[config.mk]
export PLATFORM = ihp-sg13g2
export DESIGN_NAME = sound_sequencer
export DESIGN_NICKNAME = d
export VERILOG_FILES = /design/src/rtl/sound_sequencer.sv
export SDC_FILE = /design/constraint.sdc
export NUM_CORES = 1
export LEC_CHECK = 0
export ABC_CLOCK_PERIOD_IN_PS = 1300
export BUFFER_PORTS_ARGS = -buffer_cell sg13g2_buf_2
export CORE_UTILIZATION = 56
export CTS_BUF_LIST = sg13g2_buf_8
export DETAILED_ROUTE_END_ITERATION = 8
export PLACE_DENSITY = 0.85
export SYNTH_ARGS = -nofsm -noshare
export SYNTH_HDL_FRONTEND = slang
export SYNTH_SLANG_ARGS = --single-unit
[constraint.sdc]
create_clock -name clk -period 1.3 [get_ports clk]
set_input_delay 0.13 -clock clk [delete_from_list [all_inputs] [get_ports clk]]
set_output_delay 0.13 -clock clk [all_outputs]
set_load 0.02 [all_outputs]
[src/rtl/sound_sequencer.sv]
// sound_sequencer: arbitrates jump / milestone / game-over sound events onto a
// single square-wave tone generator. Each event plays a fixed note sequence
// whose note lengths are measured in 60 Hz game ticks. Higher-priority events
// preempt lower ones; jump may retrigger itself, the others ignore retriggers.
module sound_sequencer #(
  parameter logic [15:0] JUMP_HALF  = 16'd14304,
  parameter logic [15:0] MS1_HALF   = 16'd19090,
  parameter logic [15:0] MS2_HALF   = 16'd14304,
  parameter logic [15:0] GO1_HALF   = 16'd28608,
  parameter logic [15:0] GO2_HALF   = 16'd38180,
  parameter logic [15:0] GO3_HALF   = 16'd57216,
  parameter logic [3:0]  JUMP_TICKS = 4'd6,
  parameter logic [3:0]  NOTE_TICKS = 4'd8
) (
  input  logic       clk,
  input  logic       rst_n,
  input  logic       game_tick,
  input  logic       jump_pulse,
  input  logic       milestone_pulse,
  input  logic       game_over_pulse,
  input  logic       mute,
  output logic       sound,
  output logic       busy,
  output logic [1:0] active_id
);

  localparam int unsigned TONE_W = 16;
  localparam int unsigned TICK_W = 4;
  localparam int unsigned ID_W   = 2;

  localparam logic [ID_W-1:0] ID_NONE = 2'd0;
  localparam logic [ID_W-1:0] ID_JUMP = 2'd1;
  localparam logic [ID_W-1:0] ID_MS   = 2'd2;
  localparam logic [ID_W-1:0] ID_GO   = 2'd3;

  typedef enum logic [2:0] {
    S_IDLE = 3'd0,
    S_JUMP = 3'd1,
    S_MS1  = 3'd2,
    S_MS2  = 3'd3,
    S_GO1  = 3'd4,
    S_GO2  = 3'd5,
    S_GO3  = 3'd6
  } state_e;

  state_e            state_q;
  logic [TONE_W-1:0] tone_cnt_q;
  logic [TICK_W-1:0] tick_cnt_q;
  logic              tone_q;
  logic              busy_q;
  logic [ID_W-1:0]   active_id_q;

  logic [ID_W-1:0]   req_pri_c;
  logic              accept_c;
  state_e            entry_state_c;
  state_e            next_note_c;
  logic [TONE_W-1:0] half_c;
  logic [TICK_W-1:0] dur_c;
  logic              note_done_c;
  logic              tone_wrap_c;

  // Sequence id that owns the tone generator in a given state.
  function automatic logic [ID_W-1:0] id_of(input state_e s);
    case (s)
      S_JUMP:               id_of = ID_JUMP;
      S_MS1, S_MS2:         id_of = ID_MS;
      S_GO1, S_GO2, S_GO3:  id_of = ID_GO;
      default:              id_of = ID_NONE;
    endcase
  endfunction

  // Request arbitration: highest simultaneous pulse wins, others are dropped.
  always_comb begin
    req_pri_c     = ID_NONE;
    entry_state_c = S_IDLE;
    if (game_over_pulse) begin
      req_pri_c     = ID_GO;
      entry_state_c = S_GO1;
    end else if (milestone_pulse) begin
      req_pri_c     = ID_MS;
      entry_state_c = S_MS1;
    end else if (jump_pulse) begin
      req_pri_c     = ID_JUMP;
      entry_state_c = S_JUMP;
    end
    // Strictly higher priority preempts; only jump may restart itself.
    accept_c = (req_pri_c > active_id_q) ||
               ((req_pri_c == ID_JUMP) && (active_id_q == ID_JUMP));
  end

  // Per-note tone half period, note duration and successor note.
  always_comb begin
    half_c      = 16'd1;
    dur_c       = NOTE_TICKS;
    next_note_c = S_IDLE;
    case (state_q)
      S_JUMP: begin
        half_c      = JUMP_HALF;
        dur_c       = JUMP_TICKS;
        next_note_c = S_IDLE;
      end
      S_MS1: begin
        half_c      = MS1_HALF;
        next_note_c = S_MS2;
      end
      S_MS2: begin
        half_c      = MS2_HALF;
        next_note_c = S_IDLE;
      end
      S_GO1: begin
        half_c      = GO1_HALF;
        next_note_c = S_GO2;
      end
      S_GO2: begin
        half_c      = GO2_HALF;
        next_note_c = S_GO3;
      end
      S_GO3: begin
        half_c      = GO3_HALF;
        next_note_c = S_IDLE;
      end
      default: begin
        half_c      = 16'd1;
        dur_c       = NOTE_TICKS;
        next_note_c = S_IDLE;
      end
    endcase
    note_done_c = (state_q != S_IDLE) && game_tick &&
                  (tick_cnt_q == (dur_c - TICK_W'(1)));
    tone_wrap_c = (tone_cnt_q == (half_c - TONE_W'(1)));
  end

  // Sequencer FSM with tone/tick counters; every note entry restarts both
  // counters and the tone phase, and an accepted request beats an advance.
  always_ff @(posedge clk or negedge rst_n) begin
    if (!rst_n) begin
      state_q     <= S_IDLE;
      tone_cnt_q  <= '0;
      tick_cnt_q  <= '0;
      tone_q      <= 1'b0;
      busy_q      <= 1'b0;
      active_id_q <= ID_NONE;
    end else if (accept_c) begin
      state_q     <= entry_state_c;
      tone_cnt_q  <= '0;
      tick_cnt_q  <= '0;
      tone_q      <= 1'b0;
      busy_q      <= 1'b1;
      active_id_q <= req_pri_c;
    end else if (note_done_c) begin
      state_q     <= next_note_c;
      tone_cnt_q  <= '0;
      tick_cnt_q  <= '0;
      tone_q      <= 1'b0;
      busy_q      <= (next_note_c != S_IDLE);
      active_id_q <= id_of(next_note_c);
    end else if (state_q == S_IDLE) begin
      tone_cnt_q  <= '0;
      tick_cnt_q  <= '0;
      tone_q      <= 1'b0;
      busy_q      <= 1'b0;
      active_id_q <= ID_NONE;
    end else begin
      tick_cnt_q <= tick_cnt_q + TICK_W'(game_tick);
      if (tone_wrap_c) begin
        tone_cnt_q <= '0;
        tone_q     <= ~tone_q;
      end else begin
        tone_cnt_q <= tone_cnt_q + TONE_W'(1);
      end
    end
  end

  assign sound     = tone_q & ~mute;
  assign busy      = busy_q;
  assign active_id = active_id_q;

endmodule

[ihp-sg13g2_excerpts/config.mk]
# Some lines of ihp-sg13g2/config.mk
# The design's config.mk overrides what is set with ?=.
export DONT_USE_CELLS += \
sg13g2_lgcp_1 \
sg13g2_sighold \
sg13g2_slgcp_1 \
sg13g2_dfrbp_2
export IO_PLACER_V ?= Metal2
export IO_PLACER_H ?= Metal3
export MIN_ROUTING_LAYER    ?= Metal2
export MAX_ROUTING_LAYER    ?= Metal5
[ihp-sg13g2_excerpts/tech.lef]
# Some lines of ihp-sg13g2/lef/sg13g2_tech.lef
LAYER Metal1
  TYPE ROUTING ;
  DIRECTION HORIZONTAL ;
  PITCH 0.42 ;
  WIDTH 0.16 ;
END Metal1
LAYER Metal2
  TYPE ROUTING ;
  DIRECTION VERTICAL ;
  PITCH 0.48 ;
  WIDTH 0.20 ;
END Metal2
LAYER Metal3
  TYPE ROUTING ;
  DIRECTION HORIZONTAL ;
  PITCH 0.42 ;
  WIDTH 0.20 ;
END Metal3
LAYER Metal4
  TYPE ROUTING ;
  DIRECTION VERTICAL ;
  PITCH 0.48 ;
  WIDTH 0.20 ;
END Metal4
LAYER Metal5
  TYPE ROUTING ;
  DIRECTION HORIZONTAL ;
  PITCH 0.42 ;
  WIDTH 0.20 ;
END Metal5
# Some lines of ihp-sg13g2/lef/sg13g2_stdcell.lef
SITE CoreSite
  CLASS CORE ;
  SIZE 0.48 BY 3.78 ;
END CoreSite
[ihp-sg13g2_excerpts/setRC.tcl]
# Some lines of ihp-sg13g2/setRC.tcl
# kohm/um and pF/um, for estimates until the routed wires are extracted.
set_layer_rc -layer Metal2 -resistance 2.53519E-03 -capacitance 1.69121E-04
set_layer_rc -layer Metal3 -resistance 1.54329E-03 -capacitance 1.82832E-04
set_layer_rc -layer Metal4 -resistance 6.31424E-04 -capacitance 1.66454E-04
set_layer_rc -layer Metal5 -resistance 6.84051E-04 -capacitance 8.57431E-05
set_wire_rc -signal -resistance 2.07259E-03 -capacitance 1.73072E-04
set_wire_rc -clock -resistance 2.48603E-03 -capacitance 1.44812E-04
[ihp-sg13g2_excerpts/cells.lib]
/* Parts of the Liberty data used for synthesis and timing (excerpt, values as in the source). It
   holds, for a selection of cell families, the type with the most total area after synthesis (run
   1). Some cells of the worst setup path after layout (run 1) are included. Delay tables are given
   for some arcs of that path, cut to the rows and columns near its slews and loads. Where several
   tables fit an arc's edges, the slowest sets its delay; tables that set no delay on this path are
   left out. Other cells, attributes and tables are omitted. */
/* ihp-sg13g2/lib/sg13g2_stdcell_typ_1p20V_25C.lib */
library (sg13g2_stdcell_typ_1p20V_25C) {
  delay_model : table_lookup;
  capacitive_load_unit (1,pf);
  leakage_power_unit : "1pW";
  time_unit : "1ns";
  voltage_unit : "1V";
  input_threshold_pct_fall : 50;
  input_threshold_pct_rise : 50;
  nom_temperature : 25;
  nom_voltage : 1.2;
  output_threshold_pct_fall : 50;
  output_threshold_pct_rise : 50;
  slew_lower_threshold_pct_fall : 20;
  slew_lower_threshold_pct_rise : 20;
  slew_upper_threshold_pct_fall : 80;
  slew_upper_threshold_pct_rise : 80;
  operating_conditions (sg13g2_stdcell_typ_1p20V_25C) {
    process : 1;
    temperature : 25;
    voltage : 1.2;
  }
  lu_table_template (TIMING_DELAY_7x7ds1) {
    variable_1 : input_net_transition;
    variable_2 : total_output_net_capacitance;
  }
  cell (sg13g2_a21o_1) {
    area : 12.7008;
    pin (X) {
      direction : "output";
      function : "((A1*A2)+B1)";
      max_capacitance : 0.3;
      timing () {
        related_pin : "A2";
        timing_sense : positive_unate;
        timing_type : combinational;
        when : "!B1";
        cell_fall (TIMING_DELAY_7x7ds1) {
          index_1 ("0.0186, 0.0966");
          index_2 ("0.001, 0.0234");
          values ( \
            "0.100553, 0.165033", \
            "0.131804, 0.196942" \
          );
        }
      }
    }
    pin (A1) {
      direction : "input";
      capacitance : 0.00271758;
    }
    pin (A2) {
      direction : "input";
      capacitance : 0.00280734;
    }
    pin (B1) {
      direction : "input";
      capacitance : 0.00263163;
    }
  }
  cell (sg13g2_buf_2) {
    area : 9.072;
    pin (X) {
      direction : "output";
      function : "A";
      max_capacitance : 0.6;
      timing () {
        related_pin : "A";
        timing_sense : positive_unate;
        timing_type : combinational;
        cell_rise (TIMING_DELAY_7x7ds1) {
          index_1 ("0.0186, 0.0966, 0.174, 0.3294");
          index_2 ("0.001, 0.0468");
          values ( \
            "0.0560683, 0.126202", \
            "0.0935084, 0.164723", \
            "0.117733, 0.190429", \
            "0.152792, 0.229717" \
          );
        }
      }
    }
    pin (A) {
      direction : "input";
      capacitance : 0.00261926;
    }
  }
  cell (sg13g2_dfrbpq_1) {
    area : 48.9888;
    cell_leakage_power : 510.516;
    pin (Q) {
      direction : "output";
      function : "IQ";
      max_capacitance : 0.3;
      timing () {
        related_pin : "CLK";
        timing_sense : non_unate;
        timing_type : rising_edge;
        cell_rise (TIMING_DELAY_7x7ds1) {
          index_1 ("0.0186, 0.0966");
          index_2 ("0.0234, 0.039");
          values ( \
            "0.221556, 0.264872", \
            "0.259702, 0.303134" \
          );
        }
      }
    }
    pin (CLK) {
      direction : "input";
      capacitance : 0.00276968;
    }
    pin (D) {
      direction : "input";
      capacitance : 0.00141962;
    }
    pin (RESET_B) {
      direction : "input";
      capacitance : 0.00508666;
    }
    ff (IQ,IQN) {
      clear : "RESET_B'";
      clocked_on : "CLK";
      next_state : "D";
    }
  }
  cell (sg13g2_mux2_1) {
    area : 18.144;
    pin (X) {
      direction : "output";
      function : "(!S*A0)+(S*A1)";
      max_capacitance : 0.3;
      timing () {
        related_pin : "S";
        timing_sense : negative_unate;
        timing_type : combinational;
        when : "(A0 * !A1)";
        cell_fall (TIMING_DELAY_7x7ds1) {
          index_1 ("0.0186, 0.0966");
          index_2 ("0.001, 0.0234");
          values ( \
            "0.138607, 0.204684", \
            "0.171992, 0.237997" \
          );
        }
      }
    }
    pin (A0) {
      direction : "input";
      capacitance : 0.00278055;
    }
    pin (A1) {
      direction : "input";
      capacitance : 0.00288461;
    }
    pin (S) {
      direction : "input";
      capacitance : 0.00505031;
    }
  }
  cell (sg13g2_nor2_1) {
    area : 7.2576;
    cell_leakage_power : 82.9235;
    pin (Y) {
      direction : "output";
      function : "!(A+B)";
      max_capacitance : 0.3;
      timing () {
        related_pin : "A";
        timing_sense : negative_unate;
        timing_type : combinational;
        cell_fall (TIMING_DELAY_7x7ds1) {
          index_1 ("0.0186, 0.0966, 0.174");
          index_2 ("0.001, 0.0234");
          values ( \
            "0.025147, 0.0766595", \
            "0.0514367, 0.123247", \
            "0.0665129, 0.158645" \
          );
        }
      }
    }
    pin (A) {
      direction : "input";
      capacitance : 0.00304068;
    }
    pin (B) {
      direction : "input";
      capacitance : 0.00291906;
    }
  }
  cell (sg13g2_o21ai_1) {
    area : 9.072;
    pin (Y) {
      direction : "output";
      function : "!((A1+A2)*B1)";
      max_capacitance : 0.3;
      timing () {
        related_pin : "A1";
        timing_sense : negative_unate;
        timing_type : combinational;
        cell_rise (TIMING_DELAY_7x7ds1) {
          index_1 ("0.0186, 0.0966, 0.174");
          index_2 ("0.001, 0.0234");
          values ( \
            "0.0668415, 0.223627", \
            "0.0953483, 0.256032", \
            "0.113884, 0.283765" \
          );
        }
      }
    }
    pin (A1) {
      direction : "input";
      capacitance : 0.00337155;
    }
    pin (A2) {
      direction : "input";
      capacitance : 0.0033406;
    }
    pin (B1) {
      direction : "input";
      capacitance : 0.00320963;
    }
  }
  cell (sg13g2_or2_1) {
    area : 9.072;
    pin (X) {
      direction : "output";
      function : "(A+B)";
      max_capacitance : 0.3;
      timing () {
        related_pin : "B";
        timing_sense : positive_unate;
        timing_type : combinational;
        cell_rise (TIMING_DELAY_7x7ds1) {
          index_1 ("0.0966, 0.174");
          index_2 ("0.001, 0.0234");
          values ( \
            "0.0863646, 0.152687", \
            "0.107793, 0.174958" \
          );
        }
      }
    }
    pin (A) {
      direction : "input";
      capacitance : 0.00246875;
    }
    pin (B) {
      direction : "input";
      capacitance : 0.00229712;
    }
  }
  cell (sg13g2_xnor2_1) {
    area : 14.5152;
    cell_leakage_power : 194.767;
    pin (Y) {
      direction : "output";
      function : "!(A^B)";
      max_capacitance : 0.3;
    }
    pin (A) {
      direction : "input";
      capacitance : 0.00562179;
    }
    pin (B) {
      direction : "input";
      capacitance : 0.00508831;
    }
  }
}
Word-level counts from Yosys, hierarchy flattened
Cells that the tools add are included.
{"block": "word_totals", "regBits": 27, "ram_bits": 0, "memories": 0, "output_inout_bits": 4, "latch_bits": 0, "inputBits": 7, "mem_bits_ro": 0}
{"block": "op_classes", "shifts": 0, "n_mul": 0, "n_lt_le_gt_ge": 1, "n_bitwise": 3, "n_div": 0, "mux": 29, "n_eq_ne": 16, "n_reduce_logical": 13, "addsub": 4}
{"op": "one-hot mux 16 bit (5 select lines)", "count": 1}
{"op": "two-way mux 16 bit", "count": 4}
{"op": "equality test 3 bit (second input constant)", "count": 6}
{"op": "adder 16 x 1 -> 16 bit (second input constant)", "count": 1}
{"op": "equality test 16 bit", "count": 1}
{"op": "two-way mux 4 bit", "count": 4}
{"op": "subtractor 16 x 1 -> 16 bit (second input constant)", "count": 1}
{"op": "equality test 3 x 2 -> 1 bit (second input constant)", "count": 4}
{"op": "two-way mux 2 bit", "count": 6}
{"op": "two-way mux 1 bit", "count": 9}
{"op": "two-way mux 3 bit", "count": 3}
{"op": "one-hot mux 3 bit (3 select lines)", "count": 1}
{"op": "nonzero test 3 bit", "count": 3}
{"op": "equality test 3 x 1 -> 1 bit (second input constant)", "count": 2}
{"op": "one-hot mux 2 bit (3 select lines)", "count": 1}
{"op": "adder 4 x 1 -> 4 bit", "count": 1}
{"op": "equality test 2 x 1 -> 1 bit (second input constant)", "count": 2}
{"op": "equality test 4 bit", "count": 1}
{"op": "nonzero test 4 bit", "count": 1}
{"op": "OR reduction 2 bit", "count": 2}
{"op": "subtractor 4 x 1 -> 4 bit (second input constant)", "count": 1}
{"op": "logical AND 1 bit", "count": 3}
{"op": "logical NOT 3 bit", "count": 1}
{"op": "OR reduction 3 bit", "count": 1}
{"op": "5 further kinds", "count": 6}

Longest topological paths before layout
Gate-level depths: netlist (run 1).
{"block": "logic_depth", "ltp_word": 9, "mapped_depth": 9, "mapped_depth_nobuf": 6}

Worst setup path after synthesis (run 1)
Ideal clock, no wire load.
{"block": "synth_path", "path_kind": "register -> register", "start": "register state_q[2]", "end": "register tone_cnt_q[12]", "arrival_ps": 1237, "setup_slack_ps": -57, "path_buffers": 3, "setup_time_ps": 120, "synth_period_minus_slack_ps": 1357, "stages_incl_launch_ff": 10, "cell_sequence": "dfrbpq_1 > buf_8 > buf_4 > nand3b_1 > nand3_1 > nand4_1 > or4_1 > o21ai_1 > buf_8 > nor2_1"}
{"block": "synth_via", "elab_chain_cells": 9}
{"element": "from (decl)", "line": "46", "source": "state_e state_q;"}
{"element": "from (signal assigned)", "line": "144", "source": "state_q <= entry_state_c;"}
{"element": "from (signal assigned)", "line": "151", "source": "state_q <= next_note_c;"}
{"element": "equality test 3 x 2 -> 1 bit or equality test 3 x 1 -> 1 bit (tied branches)", "line": "96", "source": "case (state_q)"}
{"element": "OR reduction 2 bit (no source line)"}
{"element": "one-hot mux 16 bit (5 select lines)", "line": "96"}
{"element": "subtractor 16 x 1 -> 16 bit", "line": "130", "source": "tone_wrap_c = (tone_cnt_q == (half_c - TONE_W'(1)));"}
{"element": "equality test 16 bit", "line": "130"}
{"element": "two-way mux 16 bit", "line": "165", "source": "if (tone_wrap_c) begin"}
{"element": "two-way mux 16 bit", "line": "157", "source": "end else if (state_q == S_IDLE) begin"}
{"element": "two-way mux 16 bit (*)", "line": "150", "source": "end else if (note_done_c) begin"}
{"element": "two-way mux 16 bit (*)", "line": "143", "source": "end else if (accept_c) begin"}
{"element": "to (signal assigned)", "line": "169", "source": "tone_cnt_q <= tone_cnt_q + TONE_W'(1);"}
{"element": "to (decl)", "line": "47", "source": "logic [TONE_W-1:0] tone_cnt_q;"}
Every way passes the cells marked *; elsewhere a longest branch is shown, timed or not.
A chain may end at the register's enable or synchronous reset.

Final worst setup path (run 1)
{"block": "layout_path", "start": "register state_q[1]", "end": "register tone_cnt_q[5]"}
Same word-level chain as after synthesis.

The excerpt's cells in the synthesized netlist (run 1)
{"cell": "dfrbpq_1", "count": 27, "total_area_um2": 1322.7}
{"cell": "nor2_1", "count": 27, "total_area_um2": 196.0}
{"cell": "xnor2_1", "count": 11, "total_area_um2": 159.7}
{"cell": "o21ai_1", "count": 13, "total_area_um2": 117.9}
{"cell": "mux2_1", "count": 5, "total_area_um2": 90.7}
{"cell": "or2_1", "count": 5, "total_area_um2": 45.4}
{"cell": "a21o_1", "count": 3, "total_area_um2": 38.1}
{"cell": "buf_2", "count": 2, "total_area_um2": 18.1}
{"cell": "types not in the excerpt (20)", "count": 114, "total_area_um2": 1175.6}
{"cell": "all cells", "count": 207, "total_area_um2": 3164.2}

Worst setup path after layout (run 1), arc by arc
Loads are pin plus wire capacitance. Wire resistance can move a delay away from a plain table lookup.
{"block": "layout_path_start", "path_kind": "register -> register", "launch_clock_arrival_ns": 0.1411}
{"cell": "dfrbpq_1", "arc": "CLK -> Q", "edge_in_out": "rise -> rise", "wire_delay_in_ns": 0.0000, "in_slew_ns": 0.0297, "load_cap_pF": 0.0292, "cell_delay_ns": 0.2428, "out_arrival_ns": 0.3839}
{"cell": "or2_1", "arc": "B -> X", "edge_in_out": "rise -> rise", "wire_delay_in_ns": 0.0005, "in_slew_ns": 0.1240, "load_cap_pF": 0.0181, "cell_delay_ns": 0.1447, "out_arrival_ns": 0.5290}
{"cell": "mux2_1", "arc": "S -> X", "edge_in_out": "rise -> fall", "wire_delay_in_ns": 0.0002, "in_slew_ns": 0.0822, "load_cap_pF": 0.0026, "cell_delay_ns": 0.1706, "out_arrival_ns": 0.6998}
{"cell": "or4_1", "arc": "D -> X", "edge_in_out": "fall -> fall", "wire_delay_in_ns": 0.0000, "in_slew_ns": 0.0347, "load_cap_pF": 0.0032, "cell_delay_ns": 0.1547, "out_arrival_ns": 0.8545}
{"cell": "a21o_1", "arc": "A2 -> X", "edge_in_out": "fall -> fall", "wire_delay_in_ns": 0.0000, "in_slew_ns": 0.0423, "load_cap_pF": 0.0102, "cell_delay_ns": 0.1365, "out_arrival_ns": 0.9911}
{"cell": "o21ai_1", "arc": "A1 -> Y", "edge_in_out": "fall -> rise", "wire_delay_in_ns": 0.0001, "in_slew_ns": 0.0478, "load_cap_pF": 0.0124, "cell_delay_ns": 0.1581, "out_arrival_ns": 1.1493}
{"cell": "buf_2", "arc": "A -> X", "edge_in_out": "rise -> rise", "wire_delay_in_ns": 0.0001, "in_slew_ns": 0.1542, "load_cap_pF": 0.0306, "cell_delay_ns": 0.1580, "out_arrival_ns": 1.3074}
{"cell": "nor2_1", "arc": "A -> Y", "edge_in_out": "rise -> fall", "wire_delay_in_ns": 0.0005, "in_slew_ns": 0.0744, "load_cap_pF": 0.0051, "cell_delay_ns": 0.0559, "out_arrival_ns": 1.3638}
{"block": "layout_path_end", "arrival_ns": 1.3639, "required_time_ns": 1.3228, "setup_slack_ns": -0.0411}

==> results of run 1 <==
-- where the power goes --
group / internal [W] / total [W] / switching, W
combinational: 0.000484 / 0.00101 / 0.000531
clock: 0.000286 / 0.000470 / 0.000184
sequential: 0.00130 / 0.00137 / 0.0000754
-- sequential cells by signal, summed over array words and instances (netlist names) --
signal	cells
busy	1
tick_cnt_q	4
tone_q	1
active_id	2
state_q	3
tone_cnt_q	16
-- cells in the mapped netlist --
cell type / n
xor2_1: 11
nand3b_1: 5
mux2_1: 5
buf_8: 4
nor3_1: 9
a22oi_1: 4
buf_2: 2
nor2b_1: 3
nor2_1: 27
xnor2_1: 11
dfrbpq_1: 27
nand4_1: 5
and4_1: 2
nand2_1: 17
a21oi_1: 7
or3_1: 2
o21ai_1: 13
or2_1: 5
a221oi_1: 2
or4_1: 2
inv_1: 7
nand3_1: 14
buf_4: 1
and3_1: 1
nand2b_1: 9
a21o_1: 3
buf_1: 2
and2_1: 7
-- layer usage --
| metal | wire [µm] | part of all wire (%) | track usage (%) | vias to the layer above |
|---|---|---|---|---|
| Metal1 | - | - | - | 821 |
| Metal2 | 3009 | 56 | 17.74 | 658 |
| Metal3 | 2072 | 39 | 9.369 | 57 |
| Metal4 | 273 | 5.1 | 0.1188 | 0 |
| Metal5 | 0 | 0 | 0 | - |
-- worst max path at each step --
stage / start / end / slack [ns] / depth (start not counted)
after floorplan: state_q[0] / tone_cnt_q[12] / -0.05 / 8
after global placement: state_q[2] / tone_cnt_q[12] / 0.009 / 9
after detailed placement: state_q[2] / tone_cnt_q[5] / -0.06 / 9
after CTS: state_q[2] / tone_cnt_q[5] / -0.02 / 7
after global routing: state_q[2] / tone_cnt_q[2] / -0.13 / 8
final: state_q[1] / tone_cnt_q[5] / -0.04 / 7
-- through the flow --
| step | setup slack (ns) | hold slack, ns | area, µm² |
|---|---|---|---|
| floorplan | -0.04730 | 0.2270 | 3164 |
| global placement | 0.009474 | 0.2910 | 3400 |
| detailed placement | -0.06125 | 0.2971 | 3400 |
| CTS | -0.02028 | 0.1769 | 3589 |
| global route | -0.1257 | 0.1839 | 3594 |
| finish | -0.04113 | 0.1923 | 3594 |
-- cell type report --
class,count,area (µm²)
clock inverters,1,5.443
clock buffers,5,117.9
inverters,7,38.10
fillers,277,1784
multi-input cells,164,1678
flip-flops and latches,27,1328
repair buffers,46,426.4
-- cell usage in the layout, fill, tap and decap left out, types with 3 or more instances in the layout --
cell type  count
buf_1         27
nor2_1        25
dfrbpq_1      24
nand2_1       17
buf_2         15
nand3_1       14
o21ai_1       13
xnor2_1       11
xor2_1        11
nand2b_1       9
buf_8          9
inv_1          8
nor3_1         8
a21oi_1        7
and2_1         6
mux2_1         5
or2_1          5
nand3b_1       5
nand4_1        5
a22oi_1        4
a21o_1         3
nor2b_1        3
dfrbpq_2       3
-- cell families after synthesis --
group           share of synthesized area, %
simple gates                           30.33
compound gates                         9.227
flops                                  41.80
xor+xnor                               10.09
buf+inv                                5.677
mux                                    2.867
-- tightest hold or removal path, cell delays in order --
cell,delay (ns)
buf_2,0.07
o21ai_1,0.04
nand2_1,0.05
-- timing repair --
item                                    in CTS  in global routing
hold buffers                                 0                  0
pin swaps                                    6                  1
gates resized for setup                     10                  3
endpoints found under the setup margin      16                 17
==> results.sh, run 1 <==
export IMPL_core_area_um2=5378
export IMPL_grt_use_total_pct=6.524
export IMPL_ant_nets=0
export IMPL_min_path_cells=3
export IMPL_finalCriticalPeriod_ns=1.341
export IMPL_cts_inserted_buffers=5
export IMPL_rsz0062_at_grt="true"
export IMPL_drt_initial_drc_count=118
export IMPL_cp_required_ns=1.32
export IMPL_cts_tree="built"
export IMPL_layout_drive_gt1_share_pct=12.40
export IMPL_wl_per_cell_um=21.42
export IMPL_maxCapViolCount=0
export IMPL_ioPinCount=11
export IMPL_dp_cells=244
export IMPL_crit_buf_inv=1
export IMPL_min_to="state_q[2]"
export IMPL_crit_path_max_incr_delay_ns=0.24
export IMPL_grt_max_degree=9
export IMPL_reg2reg_slack_ns=-0.04
export IMPL_yosys_register_bits=27
export IMPL_synth_top_area_cell="dfrbpq_1"
export IMPL_crit_path_top_delay_cell="dfrbpq_1"
export IMPL_die_y_um=110.2
export IMPL_grt_pass1_wl_mm=9.158
export IMPL_synth_nets=214
export IMPL_drc=0
export IMPL_power_density_nw_per_um2=795.3
export IMPL_totalWireLength_mm=5.354
export IMPL_antenna_found_initial=0
export IMPL_num_antenna_cells=0
export IMPL_io_buffers=10
export IMPL_power_leakage_nw=130.1
export IMPL_synthesis_instances=207
export IMPL_timing_rr_end="tone_cnt_q[5]"
export IMPL_taps=0
export IMPL_cts_path_max_buffers=2
export IMPL_clkTransAtPathRegs_ns=0.03
export IMPL_cts_max_level=2
export IMPL_drv_fanout=0
export IMPL_die_area_um2=12140
export IMPL_cp_cell_sequence="or2_1 > mux2_1 > or4_1 > a21o_1 > o21ai_1 > buf_2 > nor2_1"
export IMPL_skew_ns=0.002649
export IMPL_setup_viol=13
export IMPL_path_delay_family="simple AND/OR/NAND/NOR gates"
export IMPL_synth_area_um2=3164
export IMPL_worstSetupPathType="flip-flop to flip-flop"
export IMPL_fin_ws_ns=-0.04113
export IMPL_synth_distinct_cells=28
export IMPL_syn2layout_area_growth_pct=13.59
export IMPL_yosysSeqAreaShare_pct=41.80
export IMPL_worst_pin_slew_ns=0.2039
export IMPL_die_w_um=110.2
export IMPL_reg2reg_depth=7
export IMPL_r2r_start="state_q[1]"
export IMPL_tns_ns=-0.3629
export IMPL_dpl_hpwl_mm=3.932
export IMPL_fp_row_count=19
export IMPL_hold_viol_final=0
export IMPL_clock_tree_root_cell="buf_8"
export IMPL_overflow=0
export IMPL_timing_fmax_mhz=745.6
export IMPL_clk_latency_ns=0.14
export IMPL_power_total_w=0.002858
export IMPL_gp_congestion=0.4651
export IMPL_start_util_pct=58.84
export IMPL_grt_pass1_vias=1593
export IMPL_critPathMaxFanout=7
export IMPL_slew_violations=0
export IMPL_slew_headroom_pct=91.87
export IMPL_outcome="finished with violations"
export IMPL_worstSetupStartpointType="flip-flop"
export IMPL_crit_path_end_kind="flip-flop"
export IMPL_utilization_pct=66.84
export IMPL_vias=1536
export IMPL_synth_area_top_cells="dfrbpq_1 (42%), nor2_1 (6.2%), xnor2_1 (5.0%)"
export IMPL_synth_avg_cell_area_um2=15.29
export IMPL_min_from="game_over_pulse"
export IMPL_timing_final_crit_share_pct=103.2
export IMPL_hold_class="input port to flip-flop"
export IMPL_final_cells=250
export IMPL_cts_sinks=27
export IMPL_firstDrtPassIters=4
export IMPL_crit_arrival_ns=1.36
export IMPL_viasPerCell=6.144
export IMPL_ys_warn_count=1
export IMPL_postCtsSetupBuffers=0
export IMPL_violations="negative setup slack"
export IMPL_final_nets=258
export IMPL_ir_drop_uv=6860
export IMPL_synthDominantCellAreaShare_pct=41.80
Power figures use the tool's default switching activity.
==> run 2: changes to the inputs <==
==> config.mk (replaced) <==
export PLATFORM = ihp-sg13g2
export DESIGN_NAME = sound_sequencer
export DESIGN_NICKNAME = d
export VERILOG_FILES = /design/src/rtl/sound_sequencer.sv
export SDC_FILE = /design/constraint.sdc
export NUM_CORES = 1
export LEC_CHECK = 0
export ABC_CLOCK_PERIOD_IN_PS = 1720
export BUFFER_PORTS_ARGS = -buffer_cell sg13g2_buf_2
export CELL_PAD_IN_SITES_DETAIL_PLACEMENT = 0
export CELL_PAD_IN_SITES_GLOBAL_PLACEMENT = 1
export CORE_MARGIN = 20
export CORE_UTILIZATION = 53
export CTS_BUF_LIST = sg13g2_buf_8
export DETAILED_ROUTE_END_ITERATION = 8
export PLACE_DENSITY = 0.94
export SYNTH_ARGS = -nofsm -noshare
export SYNTH_HDL_FRONTEND = slang
export SYNTH_SLANG_ARGS = --single-unit
==> constraint.sdc (replaced) <==
create_clock -name clk -period 1.72 [get_ports clk]
set_input_delay 0.172 -clock clk [delete_from_list [all_inputs] [get_ports clk]]
set_output_delay 0.172 -clock clk [all_outputs]
set_load 0.02 [all_outputs]
==> results.sh, run 2 (synthesis results as in run 1) <==
export IMPL_clk_latency_ns=0.14
export IMPL_grt_pass1_wl_mm=8.719
export IMPL_path_delay_family="buffers and inverters"
export IMPL_firstDrtPassIters=4
export IMPL_hold_viol_final=0
export IMPL_io_buffers=10
export IMPL_worst_pin_slew_ns=0.2660
export IMPL_worstSetupStartpointType="flip-flop"
export IMPL_totalWireLength_mm=5.118
export IMPL_drt_initial_drc_count=39
export IMPL_dpl_instance_area_um2=3230
export IMPL_cts_path_max_buffers=2
export IMPL_mostFrequentLayoutCells="nor2_1 (27), dfrbpq_1 (27), nand2_1 (17)"
export IMPL_cts_inserted_buffers=5
export IMPL_final_nets=238
export IMPL_worstSetupPathType="flip-flop to flip-flop"
export IMPL_syn2layout_area_growth_pct=6.021
export IMPL_drv_fanout=0
export IMPL_ant_nets=0
export IMPL_timing_final_crit_share_pct=89.92
export IMPL_wl_per_cell_um=22.25
export IMPL_vias=1439
export IMPL_stdcell_area_um2=3355
export IMPL_power_leakage_nw=148.9
export IMPL_taps=0
export IMPL_clkTransAtPathRegs_ns=0.03
export IMPL_rsz0062_at_grt="false"
export IMPL_cts_max_level=2
export IMPL_clock_tree_root_cell="buf_8"
export IMPL_ioPinCount=11
export IMPL_maxCapViolCount=0
export IMPL_hold_class="input port to flip-flop"
export IMPL_crit_path_max_incr_delay_ns=0.23
export IMPL_crit_arrival_ns=1.57
export IMPL_cts_sinks=27
export IMPL_layout_drive_gt1_share_pct=6.957
export IMPL_die_y_um=117.3
export IMPL_drc=0
export IMPL_num_antenna_cells=0
export IMPL_fin_hold_ws_ns=0.2253
export IMPL_start_util_pct=57.37
export IMPL_outcome="finished, final reports clean"
export IMPL_overflow=0
export IMPL_nFillCells=303
export IMPL_grt_pass1_vias=1495
export IMPL_antenna_found_initial=0
export IMPL_skew_ns=0.003012
export IMPL_ir_drop_uv=5671
export IMPL_timing_fmax_mhz=646.5
export IMPL_cp_common_cell="buf_1"
export IMPL_gp_congestion=0.4835
export IMPL_crit_path_end_kind="flip-flop"
export IMPL_dpl_hpwl_mm=4.030
export IMPL_crit_path_top_delay_cell="dfrbpq_1"
export IMPL_cts_tree="built"
export IMPL_critPathMaxFanout=8
export IMPL_grt_use_total_pct=5.511
export IMPL_fp_row_count=19
export IMPL_tns_ns=0
export IMPL_finalCriticalPeriod_ns=1.547
export IMPL_cp_cell_sequence="buf_1 > buf_2 > nand4_1 > a21oi_1 > a221oi_1 > a21o_1 > o21ai_1 > buf_1 > nor2_1"
export IMPL_power_density_nw_per_um2=605.6
export IMPL_setup_viol=0
export IMPL_die_w_um=117.3
export IMPL_cp_required_ns=1.74
export IMPL_crit_buf_inv=3
export IMPL_slew_violations=0
export IMPL_die_area_um2=13750
export IMPL_grt_max_degree=9
export IMPL_postCtsSetupBuffers=0
export IMPL_slew_headroom_pct=89.39
export IMPL_largest_register_ff_count=16
export IMPL_core_area_um2=5516
export IMPL_reg_top3="tone_cnt_q x16, tick_cnt_q x4, state_q x3"
export IMPL_top_register="tone_cnt_q"
export IMPL_viasPerCell=6.257
[run 2: cell types whose count changed in the layout (fill, tap and decap cells not counted), moves of 3 or more]
cell / delta
buf_2: -4
buf_1: -12
buf_8: -4
dfrbpq_1: +3
dfrbpq_2: -3
[run 2: what timing repair did]
item,CTS,global route
setup endpoints to repair,0,8
hold buffers,0,0
gates resized for setup,0,1
[run 2: per-stage QoR]
step | utilization (%) | instances | worst slack, ns | total power (W)
floorplan | - | 207 | 0.3631 | 0.001563
global placement | 58.55 | 224 | 0.2830 | 0.001645
detailed placement | 58.55 | 224 | 0.1507 | 0.001668
CTS | 60.79 | 230 | 0.1382 | 0.002035
global route | 60.82 | 230 | 0.03195 | 0.002138
finish | 60.82 | 230 | 0.1733 | 0.002032
[run 2: worst min-delay path: stages]
cell and delay, ns:
buf_2 0.07, o21ai_1 0.04, nand2_1 0.05
[run 2: power breakdown]
part	total [W]	internal (W)	switching (W)
logic	0.000622	0.000268	0.000354
registers	0.00105	0.000978	0.0000673
clock network	0.000365	0.000216	0.000148
total	0.00203	0.00146	0.000569
[run 2: worst paths after layout]
path / startpoint / end / slack [ns] / cells past startpoint
min in group asynchronous: rst_n / tick_cnt_q[1] / 0.26 / 1
setup / recovery: state_q[2] / tone_cnt_q[11] / 0.17 / 9
setup reg to reg: state_q[2] / tone_cnt_q[11] / 0.17 / 9
max in group asynchronous: rst_n / tone_cnt_q[13] / 1.16 / 2
hold / removal: game_over_pulse / state_q[2] / 0.23 / 3
hold reg to reg: active_id[0] / active_id[0] / 0.30 / 2
[run 2: final cells by class]
type / instances / area, µm² / area share, %
inverter: 7 / 38.10 / 1.136
sequential: 27 / 1323 / 39.43
timing repair buffer: 26 / 208.7 / 6.220
clock buffer: 5 / 117.9 / 3.515
clock inverter: 1 / 5.443 / 0.1622
multi-input combinational: 164 / 1662 / 49.54
[run 2: routing by layer]
| layer | global-route usage (%) | vias up | wire length (µm) | part of all wire [%] |
|---|---|---|---|---|
| Metal5 | 0 | - | 0 | 0 |
| Metal4 | 0 | 0 | 106 | 2.1 |
| Metal3 | 8.771 | 25 | 2203 | 43 |
| Metal2 | 13.90 | 640 | 2808 | 55 |
| Metal1 | - | 774 | - | - |
